===== src/rtl/addsub_arbiter.sv =====
// Two-requester round-robin arbiter in front of a shared 4-bit add/sub unit with a one-entry result slot.
// Optional signed-overflow output res_ovf is built only when ADDSUB_OVF_EN is defined.
module addsub_arbiter #(
   parameter int RR_INIT = 0
) (
   input  logic       clk,
   input  logic       rst,
   input  logic       req0_valid,
   output logic       req0_ready,
   input  logic [3:0] req0_a,
   input  logic [3:0] req0_b,
   input  logic       req0_m,
   input  logic       req1_valid,
   output logic       req1_ready,
   input  logic [3:0] req1_a,
   input  logic [3:0] req1_b,
   input  logic       req1_m,
   output logic       res_valid,
   input  logic       res_ready,
   output logic [3:0] res_data,
   output logic       res_cout,
   output logic       res_id
`ifdef ADDSUB_OVF_EN
   ,
   output logic       res_ovf
`endif
);

   localparam logic [0:0] EMPTY = 1'b0;
   localparam logic [0:0] FULL  = 1'b1;

   logic [0:0] state;
   logic       last_served;
   logic       slot_free;
   logic       grant_id;
   logic       take;
   logic       accept;
   logic [3:0] sel_a;
   logic [3:0] sel_b;
   logic       sel_m;
   logic [3:0] op_b;
   logic [4:0] sum;
`ifdef ADDSUB_OVF_EN
   logic       ovf;
`endif

   assign res_valid = (state == FULL);
   assign slot_free = (state == EMPTY) || res_ready;

   // NOTE: every signal written in always_comb gets a default first, so no path can infer a latch.
   always_comb begin
      grant_id = 1'b0;
      if (req0_valid && req1_valid)
         grant_id = ~last_served;
      else if (req1_valid)
         grant_id = 1'b1;
   end

   // Reset gates the readies combinationally so nothing offered during reset is taken.
   assign take       = !rst && slot_free;
   assign req0_ready = take && req0_valid && (grant_id == 1'b0);
   assign req1_ready = take && req1_valid && (grant_id == 1'b1);
   assign accept     = req0_ready || req1_ready;

   assign sel_a = grant_id ? req1_a : req0_a;
   assign sel_b = grant_id ? req1_b : req0_b;
   assign sel_m = grant_id ? req1_m : req0_m;
   assign op_b  = sel_b ^ {4{sel_m}};
   assign sum   = {1'b0, sel_a} + {1'b0, op_b} + {4'b0000, sel_m};

`ifdef ADDSUB_OVF_EN
   assign ovf = sel_m ? ((sel_a[3] != sel_b[3]) && (sum[3] != sel_a[3]))
                      : ((sel_a[3] == sel_b[3]) && (sum[3] != sel_a[3]));
`endif

   // NOTE: sequential state uses non-blocking assignments so every register samples pre-edge values.
   always_ff @(posedge clk) begin
      if (rst) begin
         // NOTE: result registers are reset too, because their reset value is architecturally visible.
         state       <= EMPTY;
         res_data    <= 4'd0;
         res_cout    <= 1'b0;
         res_id      <= 1'b0;
         last_served <= (RR_INIT == 0);
`ifdef ADDSUB_OVF_EN
         res_ovf     <= 1'b0;
`endif
      end else if (accept) begin
         state       <= FULL;
         res_data    <= sum[3:0];
         res_cout    <= sum[4];
         res_id      <= grant_id;
         last_served <= grant_id;
`ifdef ADDSUB_OVF_EN
         res_ovf     <= ovf;
`endif
      end else if (res_ready) begin
         // Drain without refill: payload keeps its last value, only the slot empties.
         state <= EMPTY;
      end
   end

endmodule


===== config.mk =====
export PLATFORM = ihp-sg13g2
export DESIGN_NAME = addsub_arbiter
export DESIGN_NICKNAME = d
export VERILOG_FILES = /design/src/rtl/addsub_arbiter.sv
export SDC_FILE = /design/constraint.sdc
export NUM_CORES = 1
export LEC_CHECK = 0
export ABC_AREA = 1
export ABC_CLOCK_PERIOD_IN_PS = 1400
export BUFFER_PORTS_ARGS = -buffer_cell sg13g2_buf_2
export CAP_MARGIN = 5
export CELL_PAD_IN_SITES_DETAIL_PLACEMENT = 1
export CELL_PAD_IN_SITES_GLOBAL_PLACEMENT = 2
export CORE_MARGIN = 35
export CORE_UTILIZATION = 24
export CTS_CLUSTER_SIZE = 4
export DETAILED_ROUTE_END_ITERATION = 6
export PLACE_DENSITY = 0.8
export SLEW_MARGIN = 20
export SYNTH_ARGS = -nofsm -noshare
export SYNTH_HDL_FRONTEND = slang
export SYNTH_SLANG_ARGS = --single-unit

===== constraint.sdc =====
create_clock -name clk -period 1.4 [get_ports clk]
set_clock_uncertainty 0.15 [all_clocks]
set_input_delay 0.21 -clock clk [delete_from_list [all_inputs] [get_ports clk]]
set_output_delay 0.21 -clock clk [all_outputs]
set_load 0.03 [all_outputs]

Yosys cells after proc, flatten, opt, wreduce, memory -nomap -nowiden. Index checks and enable logic that the tools add are counted.

Add/subtract/negate cells: 2. Muxes and demuxes: 7. Bitwise operators: 4. Reductions and logical operators: 10.

Operator list (number): 4-bit two-way mux (2); 1-bit logical AND (6); 4-bit by 4-bit adder with 5-bit output (1); 5-bit by 1-bit adder with 5-bit output (1); 1-bit two-way mux (5); 4-bit bitwise XOR (1); 1-bit NOT (3); 1-bit logical OR (2); 2-bit nonzero test (1); 1-bit zero test (1).

Flip-flop bits (word level): 8. Input port bits: 23. Output and inout bits: 9. Logic and storage cells: 28.

Logic depth before layout (Yosys ltp). Gate-level depths: netlist (run 1).

Depth after elaboration: 7. Mapped depth: 13.

Worst setup path after synthesis (run 1). No wires, ideal clock.

Path type: input to register. Start point: input port req0_valid. End point: register res_cout. Library setup time: 124 ps. Data arrival time: 1120 ps. Required time: 1126 ps. Path slack: 7 ps. Stages: 9. Cell sequence: nand2_2 > nand2_2 > buf_8 > nor2_1 > inv_1 > nand2_2 > inv_1 > a21oi_1 > a21oi_1.

Elaborated cells between the ends (all ways): 13. Classes of those cells: add/sub: 2; mux: 4; bitwise: 2; reduce/logical: 5.

RTL lines: start, declared (line 8) `input logic req0_valid,`; 1-bit logical AND (line 53) `if (req0_valid && req1_valid)`; 1-bit two-way mux (line 53); 1-bit logical AND (line 62) `assign req1_ready = take && req1_valid && (grant_id == 1'b1);`; via req1_ready (line 14) `output logic req1_ready,`; 1-bit logical OR (line 63) `assign accept = req0_ready || req1_ready;`; end signal, assigned (line 91) `res_cout <= sum[4];`; end, declared (line 21) `output logic res_cout,`.

The timed path passes the listed nets, and every way through them passes these cells. A chain may end at the register's enable or synchronous reset.

Worst setup path after layout (run 1).
Start point: register last_served. End point: register res_data[3].

Longest elaborated chain between the ends: 6. Elaborated cells between the ends (all ways): 12. Classes of those cells: add/sub: 2; mux: 4; bitwise: 3; reduce/logical: 3.

Ends and longest elaborated chain: start, declared (line 33) `logic last_served;`; start signal, assigned (line 84) `last_served <= (RR_INIT == 0);`; start signal, assigned (line 93) `last_served <= grant_id;`; 1-bit NOT (*) (line 54) `grant_id = ~last_served;`; 1-bit two-way mux (*) (line 53); 4-bit two-way mux or 1-bit two-way mux (tied branches) (line 66, 67); 4-bit bitwise XOR (line 68) `assign op_b = sel_b ^ {4{sel_m}};`; 4-bit by 4-bit adder with 5-bit output (line 69) `assign sum = {1'b0, sel_a} + {1'b0, op_b} + {4'b0000, sel_m};`; 5-bit by 1-bit adder with 5-bit output (line 69); end signal, assigned (line 90) `res_data <= sum[3:0];`; end, declared (line 20) `output logic [3:0] res_data,`.

Every way passes the cells marked *; elsewhere a longest branch is shown, timed or not.

==> summary.txt, run 1 <==
Run status
  • Outcome: finished with violations
  • Violated checks: setup timing

Worst hold path
  • Worst hold path type: input pin to flop
  • Hold Path Depth: 2
  • Hold Crit Endpoint: res_data[3]$_SDFFE_PP0P_
  • Hold path start: rst

Routing
  • Routed wire per std cell: 23.4 µm
  • Vias: 782
  • Detailed Route Iter0 Violations: 37
  • Routed Antenna Nets: 0
  • Drt total wl: 3720 µm
  • Vias per cell: 4.92
  • DRC errors left: 0
  • Detailed Routing Iterations Pass 1: 4

Floorplanning
  • Die Ht: 140 µm
  • DIE WIDTH: 140 µm
  • Die area: 19600 µm²
  • Tapcells: 0
  • Initial Util: 26.3%
  • Core area: 4470 µm²
  • # IOs: 32
  • Row count: 17

Placement
  • Placement Setup Slack: -90.1 ps
  • HPWL Detailed: 3200 µm
  • Number of I/O port buffers: 31
  • Gp weighted congestion: 0.535
  • Placed instance area: 1640 µm²

Worst setup path
  • FF-to-FF Start: last_served$_SDFFE_PP1P_
  • CP Max Fanout: 6
  • Worst path max stage delay: 190 ps
  • Crit path launch type: flop
  • Most frequent CP cell: nand2_2
  • CP max-delay cell: dfrbpq_2
  • Largest delay share family, worst path: XOR/XNOR gates
  • Reg2reg path depth: 10
  • WS Path Type: flop to flop
  • Arr. time, crit path: 1370 ps
  • Critical path, cell by cell: nand2_2, nand2_2, buf_8, o21ai_1, xnor2_1, xor2_1, inv_1, nand2_1, nand3_1, a21oi_1
  • Buffers plus inverters on the worst setup path: 2
  • FF-to-FF setup slack: -80 ps
  • Worst Setup End Kind: flop
  • Worst R2R End: res_data[3]$_SDFFE_PP0P_
  • Critical Path RT: 1290 ps

Global route
  • Metal2 Use GR: 4.79%
  • Initial antenna violation count: 0
  • Total GRT Usage: 2.48%
  • Grt ovf: 0
  • GRT Metal3 Usage: 5.05%
  • GRT Metal4 Usage: 0%
  • Number of global-route vias before repair: 811
  • Most used routing layer: Metal3
  • First-pass GRT wire length: 5340 µm
  • Largest net degree at the start of global routing: 9

Clocking
  • Hold-fix buffer count after cts: 0
  • CTS clk-pin slew, worst paths: 40 ps
  • Clk sink count: 8
  • Clock Latency Late Sink: 160 ps
  • CTS H-tree depth: 1
  • Number of buffers created by CTS: 3
  • CTS root buf: buf_4
  • Longest Clk Path Bufs: 2
  • CTS tree: built

Pwr
  • Total design power: 0.723 mW
  • Int Power: 0.529 mW
  • Pwr dens: 406 nW/µm²
  • Peak supply drop: 1.02 mV
  • Clk pwr share: 18.1%
  • Sw Share: 26.7%
  • Pleak: 159 nW
  • Register share of total power: 47.7%
  • Net switching power figure: 0.193 mW
  • Combinational power share: 34.2%

Finish
  • Syn-to-layout area delta: 51.2%
  • Fill cell count: 362
  • Final nets: 184
  • Commonest non-fill, non-tap cell in the layout: buf_2
  • Ant. Diodes: 0
  • Most frequent cells in the layout: buf_2, buf_1, nand2_1, o21ai_1
  • Final core utilization: 39.8%
  • Fraction of layout cells with a size suffix above 1: 31.4%
  • Cell area after layout: 1780 µm²

Synthesis
  • Most area-consuming cells after synthesis: dfrbpq_1, nand2_1, o21ai_1
  • Avg Inst Size Synth: 12.7 µm²
  • Ys Warns: 1
  • Leading area contributor after synthesis: dfrbpq_1
  • Area share of the largest cell type after synthesis: 33.3%
  • Gate Count Post-Synth: 93
  • Register bit total from synthesis: 8
  • Cell Area, Synth: 1180 µm²
  • Post-synthesis sequential area ratio: 33.3%
  • Yosys cell types: 18

STA
  • Max Clock Freq: 677 MHz
  • Slew HR: 93.5%
  • Final Cycle Share: 105%
  • Max-fanout violation count: 0
  • RSZ-0062 raised after global routing: yes
  • Setup ws final: -76.8 ps
  • Fin. Hold Viols: 0
  • Worst Tran Pin Value: 162 ps
  • # setup viols final: 2
  • Pins over their slew limit: 0
  • Worst hold slack: 22.6 ps
  • Final worst path period need: 1480 ps

Flow run
  • Max cap viols: 0
## flip-flops by register name, indices dropped and copies added (netlist names)
| name | count |
|---|---|
| res_data | 4 |
| res_id | 1 |
| res_cout | 1 |
| res_valid | 1 |
| last_served | 1 |
## through the flow
step / TNS (ps) / instances
3_5_place_dp: -209 / 149
4_1_cts: -8.85 / 152
5_1_grt: -519 / 159
3_3_place_gp: -99.7 / 149
6_report: -145 / 159
2_1_floorplan: 0 / 100
## worst reg2reg max path, stage by stage (launching register included)
cell	delay (ps)
dfrbpq_2	190
nand2_2	50
nand2_2	130
buf_8	120
o21ai_1	100
xnor2_1	150
xor2_1	190
inv_1	70
nand2_1	50
nand3_1	80
a21oi_1	80
## what timing repair did
item	CTS	global route
pin swaps	0	8
endpoints found under the hold margin	0	0
setup buffers	0	7
resized for setup	1	7
setup endpoints to repair	1	7
## worst max path at each step
stage | start | to | slack [ps] | depth (start not counted)
global placement | req0_valid | res_data[3]$_SDFFE_PP0P_ | -50 | 11
CTS | last_served$_SDFFE_PP1P_ | res_data[3]$_SDFFE_PP0P_ | -9 | 11
detailed placement | req0_valid | res_data[3]$_SDFFE_PP0P_ | -90 | 14
global route | last_served$_SDFFE_PP1P_ | res_data[3]$_SDFFE_PP0P_ | -200 | 12
floorplan | req0_valid | res_cout$_SDFFE_PP0P_ | 7 | 9
finish | last_served$_SDFFE_PP1P_ | res_data[3]$_SDFFE_PP0P_ | -80 | 10
## power by group through the flow
stage                     registers, mW  clock network, mW  logic [mW]
after floorplan                   0.366                  0       0.120
after global placement            0.346                  0       0.223
after detailed placement          0.347                  0       0.228
after CTS                         0.344              0.136       0.232
after global routing              0.346              0.149       0.275
final                             0.345              0.131       0.247
## layer usage
layer | up-vias | wire length, µm
Metal1 | 433 | -
Metal2 | 345 | 1690
Metal3 | 4 | 2020
Metal4 | 0 | 15
Metal5 | - | 0
## final cells by class
| type | count | area (µm²) | share of cell area, % |
|---|---|---|---|
| inverter | 7 | 38.1 | 2.14 |
| tie | 8 | 58.1 | 3.26 |
| timing repair buffer | 57 | 512 | 28.7 |
| clock buffer | 3 | 43.5 | 2.45 |
| sequential | 8 | 394 | 22.1 |
| multi-input combinational | 76 | 735 | 41.3 |
## cell usage after synthesis
| cell | instances |
|---|---|
| a21oi_2 | 1 |
| xnor2_1 | 4 |
| nor2b_1 | 4 |
| a21oi_1 | 8 |
| nand3_1 | 8 |
| buf_8 | 1 |
| inv_1 | 7 |
| nor2_1 | 3 |
| nand2_1 | 20 |
| nand2b_1 | 7 |
| nand3b_1 | 2 |
| mux2_2 | 1 |
| o21ai_1 | 10 |
| tiehi | 1 |
| or2_1 | 1 |
| dfrbpq_1 | 8 |
| xor2_1 | 3 |
| nand2_2 | 4 |
## logic make-up after synthesis
logic type	count (synthesis)	synth area share, %
flip-flops	8	33.3
other	1	0.616
buffers and inverters	8	5.24
XOR/XNOR	7	8.63
multiplexers	1	1.69
AND/OR/NAND/NOR	49	35.4
AO/OA/AOI/OAI	19	15.1
(Power assumes the default switching activity.)
==> run 2, diff against run 1 <==
--- a/config.mk
+++ b/config.mk
@@ -9,13 +9,11 @@
 export ABC_CLOCK_PERIOD_IN_PS = 1400
 export BUFFER_PORTS_ARGS = -buffer_cell sg13g2_buf_2
 export CAP_MARGIN = 5
-export CELL_PAD_IN_SITES_DETAIL_PLACEMENT = 1
-export CELL_PAD_IN_SITES_GLOBAL_PLACEMENT = 2
-export CORE_MARGIN = 35
-export CORE_UTILIZATION = 24
+export CORE_AREA = 35 35 98 101
 export CTS_CLUSTER_SIZE = 4
 export DETAILED_ROUTE_END_ITERATION = 6
-export PLACE_DENSITY = 0.8
+export DIE_AREA = 0 0 133 136
+export PLACE_DENSITY = 0.62
 export SLEW_MARGIN = 20
 export SYNTH_ARGS = -nofsm -noshare
 export SYNTH_HDL_FRONTEND = slang
==> run 2 against run 1 <==
The flow still finishes with violations (setup timing). Critical path depth stayed put. Sequential share of layout area is 0.75 points higher. Clock-buffer cell count stayed put. Utilization is 5.5 points higher. Clock power is 31% lower. Non-clock buffer count is 6 lower. Largest power group unchanged. Flip-flop and latch count stayed put. Setup slack better by 43 ps. First-iteration DRC count is 8.1% lower.
==> summary.txt, run 2 (synthesis results as in run 1) <==
Pwr
  • Net switching power figure: 0.183 mW (-5.6%)
  • Combinational power share: 35.3% (+1.1 points)
  • Register share of total power: 51.2% (+3.5 points)
  • Sw Share: 27.3% (+0.52 points)
  • Int Power: 0.487 mW (-8.0%)
  • Pleak: 133 nW (-16%)
  • Peak supply drop: 2.81 mV (+180%)
  • Pwr dens: 389 nW/µm² (-4.2%)
  • Clk pwr share: 13.5% (-4.6 points)
  • Total design power: 0.670 mW (-7.4%)

Routing
  • Wire length on Metal4: 37 µm (+150%)
  • Vias per cell: 4.93 (+0.20%)
  • Metal3 WL post-DR: 1860 µm (-7.9%)
  • Detailed Route Iter0 Violations: 34 (-8.1%)
  • DRC errors left: 0 (unchanged)
  • Vias: 754 (-3.6%)
  • Routed wire per std cell: 21.9 µm (-6.7%)
  • Detailed Routing Iterations Pass 1: 4 (unchanged)
  • Drt total wl: 3350 µm (-10%)
  • Routed Antenna Nets: 0 (unchanged)
  • WL Metal2: 1450 µm (-14%)

Global route
  • Largest net degree at the start of global routing: 9 (unchanged)
  • Number of global-route vias before repair: 760 (-6.3%)
  • Initial antenna violation count: 0 (unchanged)
  • Grt ovf: 0 (unchanged)
  • Total GRT Usage: 2.41% (-0.062 points)
  • First-pass GRT wire length: 4720 µm (-12%)

Floorplanning
  • # IOs: 32 (unchanged)
  • Row count: 16 (-1)
  • Core area: 3800 µm² (-15%)
  • Die Ht: 136 µm (-2.9%)
  • DIE WIDTH: 133 µm (-5.0%)
  • Initial Util: 31.0% (+4.6 points)
  • Die area: 18100 µm² (-7.8%)
  • Tapcells: 0 (unchanged)

Finish
  • Cell area after layout: 1720 µm² (-3.3%)
  • Most frequent cells in the layout: buf_2, buf_1, nand2_1, nand2_2, o21ai_1
  • Ant. Diodes: 0 (unchanged)
  • Commonest non-fill, non-tap cell in the layout: buf_2
  • Syn-to-layout area delta: 46.2%
  • Final Non-Filler Cells: 153 (-3.8%)
  • Final nets: 178 (-3.3%)
  • Fraction of layout cells with a size suffix above 1: 33.3% (+1.9 points)
  • Fill cell count: 274 (-24%)
  • Largest register FFs: 4 (unchanged)
  • Reg with most FFs: res_data

Worst hold path
  • Hold Path Depth: 2 (unchanged)
  • Worst hold path type: input pin to flop
  • Hold Crit Endpoint: res_valid$_SDFFE_PP0P_
  • Hold path start: rst

STA
  • RSZ-0062 raised after global routing: yes
  • Max-fanout violation count: 0 (unchanged)
  • TNS Setup: -40.5 ps (+105 ps)
  • Worst Tran Pin Value: 167 ps (+5.56 ps)
  • Max Clock Freq: 698 MHz (+3.0%)
  • # setup viols final: 2 (unchanged)
  • Slew HR: 93.3% (-0.22 points)
  • Final worst path period need: 1430 ps (-43.4 ps)
  • Final Cycle Share: 102% (-3.1 points)
  • Setup ws final: -33.4 ps (+43.4 ps)
  • Fin. Hold Viols: 0 (unchanged)
  • Pins over their slew limit: 0 (unchanged)

Clocking
  • CTS clk-pin slew, worst paths: 50 ps (about the same)
  • Clock Latency Late Sink: 150 ps (about the same)
  • CTS H-tree depth: 1 (unchanged)
  • CTS root buf: buf_2
  • Longest Clk Path Bufs: 2 (unchanged)
  • Hold-fix buffer count after cts: 0 (unchanged)
  • Number of buffers created by CTS: 3 (unchanged)
  • CTS tree: built
  • Clk sink count: 8 (unchanged)

Worst setup path
  • Worst path max stage delay: 200 ps (about the same)
  • WS Path Type: flop to flop
  • Worst R2R End: res_cout$_SDFFE_PP0P_
  • Crit path from: last_served$_SDFFE_PP1P_
  • FF-to-FF setup slack: -30 ps (+40 ps)
  • Reg2reg path depth: 10 (unchanged)
  • Critical Path RT: 1280 ps (about the same)
  • Arr. time, crit path: 1310 ps (-60 ps)
  • CP Max Fanout: 5 (-1)
  • FF-to-FF Start: last_served$_SDFFE_PP1P_
  • Most frequent CP cell: nand2_2
  • Worst Setup End Kind: flop
  • CP max-delay cell: dfrbpq_2
  • Crit path launch type: flop
  • Critical path, cell by cell: nand2_2, nand2_2, buf_1, nand2b_1, nand2_2, xor2_1, xnor2_1, o21ai_1, a21oi_1, a21oi_1

Placement
  • Placed instance area: 1600 µm² (-2.0%)
  • Number of I/O port buffers: 31 (unchanged)
  • HPWL Detailed: 2920 µm (-8.7%)
  • Dpl cells: 146 (-2.0%)
  • Gp weighted congestion: 0.522 (-2.4%)

Run status
  • Violated checks: setup timing
  • Outcome: finished with violations

Flow run
  • Max cap viols: 0 (unchanged)
run 2: cell count changes in the layout (fill, tap and decap cells not counted), sizes merged:
cell / change
buf: -6
run 2: critical path, delay by kind of cell (launching register included):
| family | cells | cell delay, ps |
|---|---|---|
| XOR/XNOR | 2 | 240 |
| buffers and inverters | 1 | 100 |
| AO/OA/AOI/OAI | 3 | 370 |
| AND/OR/NAND/NOR | 4 | 250 |
| flip-flops | 1 | 200 |
run 2: worst max path at each step:
stage / slack, ps / end / depth (start not counted)
CTS: 20 / res_data[3]$_SDFFE_PP0P_ / 11
global route: -160 / res_cout$_SDFFE_PP0P_ / 10
finish: -30 / res_cout$_SDFFE_PP0P_ / 10
floorplan: 7 / res_cout$_SDFFE_PP0P_ / 9
global placement: -8 / res_data[3]$_SDFFE_PP0P_ / 11
detailed placement: -60 / res_data[3]$_SDFFE_PP0P_ / 12
run 2: repair_timing:
item,CTS,global route
setup buffers,0,4
setup endpoints to repair,0,4
resized for setup,0,12
run 2: through the flow:
stage	util [%]	hold slack (ps)	worst slack [ps]
floorplan	-	113	6.64
global placement	42.2	135	-7.52
detailed placement	42.2	135	-61.0
CTS	42.9	28.6	15.0
global route	45.3	27.1	-156
finish	45.3	25.9	-33.4
run 2: cell type report:
cell class | instances | area [µm²] | area share, %
tie | 8 | 58.1 | 3.37
multi-input combinational | 76 | 744 | 43.2
clock buffer | 3 | 27.2 | 1.58
inverter | 7 | 38.1 | 2.21
timing repair buffer | 51 | 461 | 26.8
sequential | 8 | 394 | 22.9
run 2: layer usage:
metal   part of all wire (%)  track usage (%)
Metal5                     0                0
Metal2                    43             4.59
Metal4                   1.1                0
Metal3                    56             4.98
run 2: power by group through the flow:
stage	Clock, mW	Sequential [mW]	Combinational (mW)
floorplan	0	0.366	0.120
global placement	0	0.346	0.213
detailed placement	0	0.347	0.217
CTS	0.0918	0.343	0.218
global route	0.101	0.344	0.261
finish	0.0906	0.343	0.236
==> run 3, diff against run 2 <==
--- a/config.mk
+++ b/config.mk
@@ -6,14 +6,13 @@
 export NUM_CORES = 1
 export LEC_CHECK = 0
 export ABC_AREA = 1
-export ABC_CLOCK_PERIOD_IN_PS = 1400
 export BUFFER_PORTS_ARGS = -buffer_cell sg13g2_buf_2
 export CAP_MARGIN = 5
 export CORE_AREA = 35 35 98 101
 export CTS_CLUSTER_SIZE = 4
 export DETAILED_ROUTE_END_ITERATION = 6
 export DIE_AREA = 0 0 133 136
-export PLACE_DENSITY = 0.62
+export PLACE_DENSITY = 0.57
 export SLEW_MARGIN = 20
 export SYNTH_ARGS = -nofsm -noshare
 export SYNTH_HDL_FRONTEND = slang
==> constraint.sdc (replaced) <==
create_clock -name clk -period 1.3 [get_ports clk]
set_clock_uncertainty 0.15 [all_clocks]
set_input_delay 0.195 -clock clk [delete_from_list [all_inputs] [get_ports clk]]
set_output_delay 0.195 -clock clk [all_outputs]
set_load 0.03 [all_outputs]
==> run 3 against run 2 <==
The run still ends with setup timing unresolved. Final cell count is 6.5% higher. Highest routed layer unchanged. Combinational power is 11% higher. Clock-buffer cell count stayed put. Global-route usage is 0.12 points higher. Clock power is 13% higher. Sequential power is 7.6% higher. Worst hold slack worse by 4.4 ps.
==> summary.txt, run 3 (synthesis results as in run 1) <==
Run status
  • Outcome: finished with violations
  • Violated checks: setup timing

STA
  • Setup ws final: -88.7 ps (-55.3 ps)
  • # setup viols final: 4 (+2)
  • Worst Tran Pin Value: 174 ps (+6.82 ps)
  • Fin. Hold Viols: 0 (unchanged)
  • Slew HR: 93.0% (-0.27 points)
  • Max-fanout violation count: 0 (unchanged)
  • Max Clock Freq: 720 MHz (+3.2%)
  • Final worst path period need: 1390 ps (-44.7 ps)
  • Pins over their slew limit: 0 (unchanged)
  • TNS Setup: -164 ps (-124 ps)
  • Final Cycle Share: 107% (+4.4 points)
  • RSZ-0062 raised after global routing: yes

Flow run
  • Max cap viols: 0 (unchanged)

Global route
  • Number of global-route vias before repair: 756 (-0.53%)
  • Initial antenna violation count: 0 (unchanged)
  • Total GRT Usage: 2.53% (+0.12 points)
  • Largest net degree at the start of global routing: 9 (unchanged)
  • Grt ovf: 0 (unchanged)
  • First-pass GRT wire length: 4820 µm (+2.1%)

Pwr
  • Total design power: 0.734 mW (+9.5%)
  • Pwr dens: 410 nW/µm² (+5.3%)
  • Peak supply drop: 1.37 mV (-51%)
  • Pleak: 130 nW (-2.2%)

Routing
  • Detailed Route Iter0 Violations: 24 (-29%)
  • Detailed Routing Iterations Pass 1: 4 (unchanged)
  • Routed Antenna Nets: 0 (unchanged)
  • DRC errors left: 0 (unchanged)
  • Drt total wl: 3400 µm (+1.6%)
  • Vias: 750 (-0.53%)
  • Vias per cell: 4.60 (-6.6%)
  • Routed wire per std cell: 20.8 µm (-4.7%)

Clocking
  • Clk sink count: 8 (unchanged)
  • CTS clk-pin slew, worst paths: 50 ps (about the same)
  • CTS root buf: buf_2
  • CTS H-tree depth: 1 (unchanged)
  • CTS tree: built
  • Number of buffers created by CTS: 3 (unchanged)
  • Longest Clk Path Bufs: 2 (unchanged)
  • Clock Latency Late Sink: 160 ps (about the same)

Worst setup path
  • Largest delay share family, worst path: simple AND/OR/NAND/NOR gates
  • Worst Setup End Kind: flop
  • Setup crit end: res_data[3]$_SDFFE_PP0P_
  • Crit path from: last_served$_SDFFE_PP1P_
  • Worst path max stage delay: 190 ps (about the same)
  • Buffers plus inverters on the worst setup path: 1 (unchanged)
  • CP max-delay cell: dfrbpq_2
  • Most frequent CP cell: nand2_1
  • FF-to-FF setup slack: -90 ps (-60 ps)
  • Reg2reg path depth: 10 (unchanged)
  • FF-to-FF Start: last_served$_SDFFE_PP1P_
  • Critical path, cell by cell: nand2_2, buf_1, nand3b_1, nand2_1, xor2_1, xnor2_1, o21ai_1, nand2_1, nand3_1, a21oi_1
  • Arr. time, crit path: 1270 ps (-40 ps)
  • CP Max Fanout: 4 (-1)
  • Critical Path RT: 1180 ps (-100 ps)
  • Critical path depth: 10 (unchanged)
  • WS Path Type: flop to flop
  • Crit path launch type: flop
  • Worst R2R End: res_data[3]$_SDFFE_PP0P_

Floorplanning
  • Die area: 18100 µm² (unchanged)
  • # IOs: 32 (unchanged)
  • DIE WIDTH: 133 µm (unchanged)
  • Row count: 16 (unchanged)
  • Initial Util: 31.0% (unchanged)
  • Core area: 3800 µm² (unchanged)
  • Die Ht: 136 µm (unchanged)
  • Tapcells: 0 (unchanged)

Finish
  • Final nets: 188 (+5.6%)
  • Most frequent cells in the layout: buf_2, buf_1, nand2_1, o21ai_1
  • Reg with most FFs: res_data
  • Cell area after layout: 1790 µm² (+4.0%)
  • Fill cell count: 264 (-3.6%)
  • Commonest non-fill, non-tap cell in the layout: buf_2
  • Final Non-Filler Cells: 163 (+6.5%)
  • Fraction of layout cells with a size suffix above 1: 30.7% (-2.7 points)
  • Syn-to-layout area delta: 52.1%
  • Ant. Diodes: 0 (unchanged)
  • Largest register FFs: 4 (unchanged)

Placement
  • Gp weighted congestion: 0.520 (-0.36%)
  • HPWL Detailed: 2920 µm (about the same)
  • Dpl cells: 151 (+3.4%)
  • Placed instance area: 1660 µm² (+3.5%)
  • Number of I/O port buffers: 31 (unchanged)

Worst hold path
  • Worst hold path type: input pin to flop
-- run 3: layer usage --
metal	vias up	routed length (µm)	track usage, %
Metal1	442	-	-
Metal2	300	1610	5.45
Metal3	8	1720	4.73
Metal4	0	61	0
Metal5	-	0	0
-- run 3: where the power goes --
group	internal [mW]	switching [mW]
logic	0.123	0.139
registers	0.361	0.00781
clock network	0.0457	0.0563
-- run 3: per-stage QoR --
stage	setup WS, ps	hold WS, ps	util, %
3_3_place_gp	-107	134	43.7
2_1_floorplan	-31.3	97.7	-
5_1_grt	-217	14.3	47.1
3_5_place_dp	-182	140	43.7
6_report	-88.7	21.6	47.1
4_1_cts	-123	3.61	45.1
-- run 3: worst min-delay path by stage --
stage | end | start | cells after the start
6_report | res_data[3]$_SDFFE_PP0P_ | rst | 2
5_1_grt | res_data[3]$_SDFFE_PP0P_ | rst | 2
4_1_cts | res_valid$_SDFFE_PP0P_ | rst | 2
3_5_place_dp | res_id$_SDFFE_PP0P_ | res_id$_SDFFE_PP0P_ | 2
3_3_place_gp | res_id$_SDFFE_PP0P_ | res_id$_SDFFE_PP0P_ | 2
2_1_floorplan | res_data[3]$_SDFFE_PP0P_ | rst | 1
-- run 3: area by class of cell --
type,instances,area [µm²],share of cell area (%)
sequential,8,394,22.0
multi-input combinational,76,740,41.3
timing repair buffer,61,533,29.8
clock buffer,3,27.2,1.52
tie,8,58.1,3.24
inverter,7,38.1,2.13
-- run 3: repair_timing --
action / CTS / global route
setup buffers: 3 / 5
endpoints found under the setup margin: 3 / 7
hold endpoints to repair: 0 / 1
pin swaps: 2 / 5
gates resized for setup: 1 / 6
hold buffers: 0 / 1
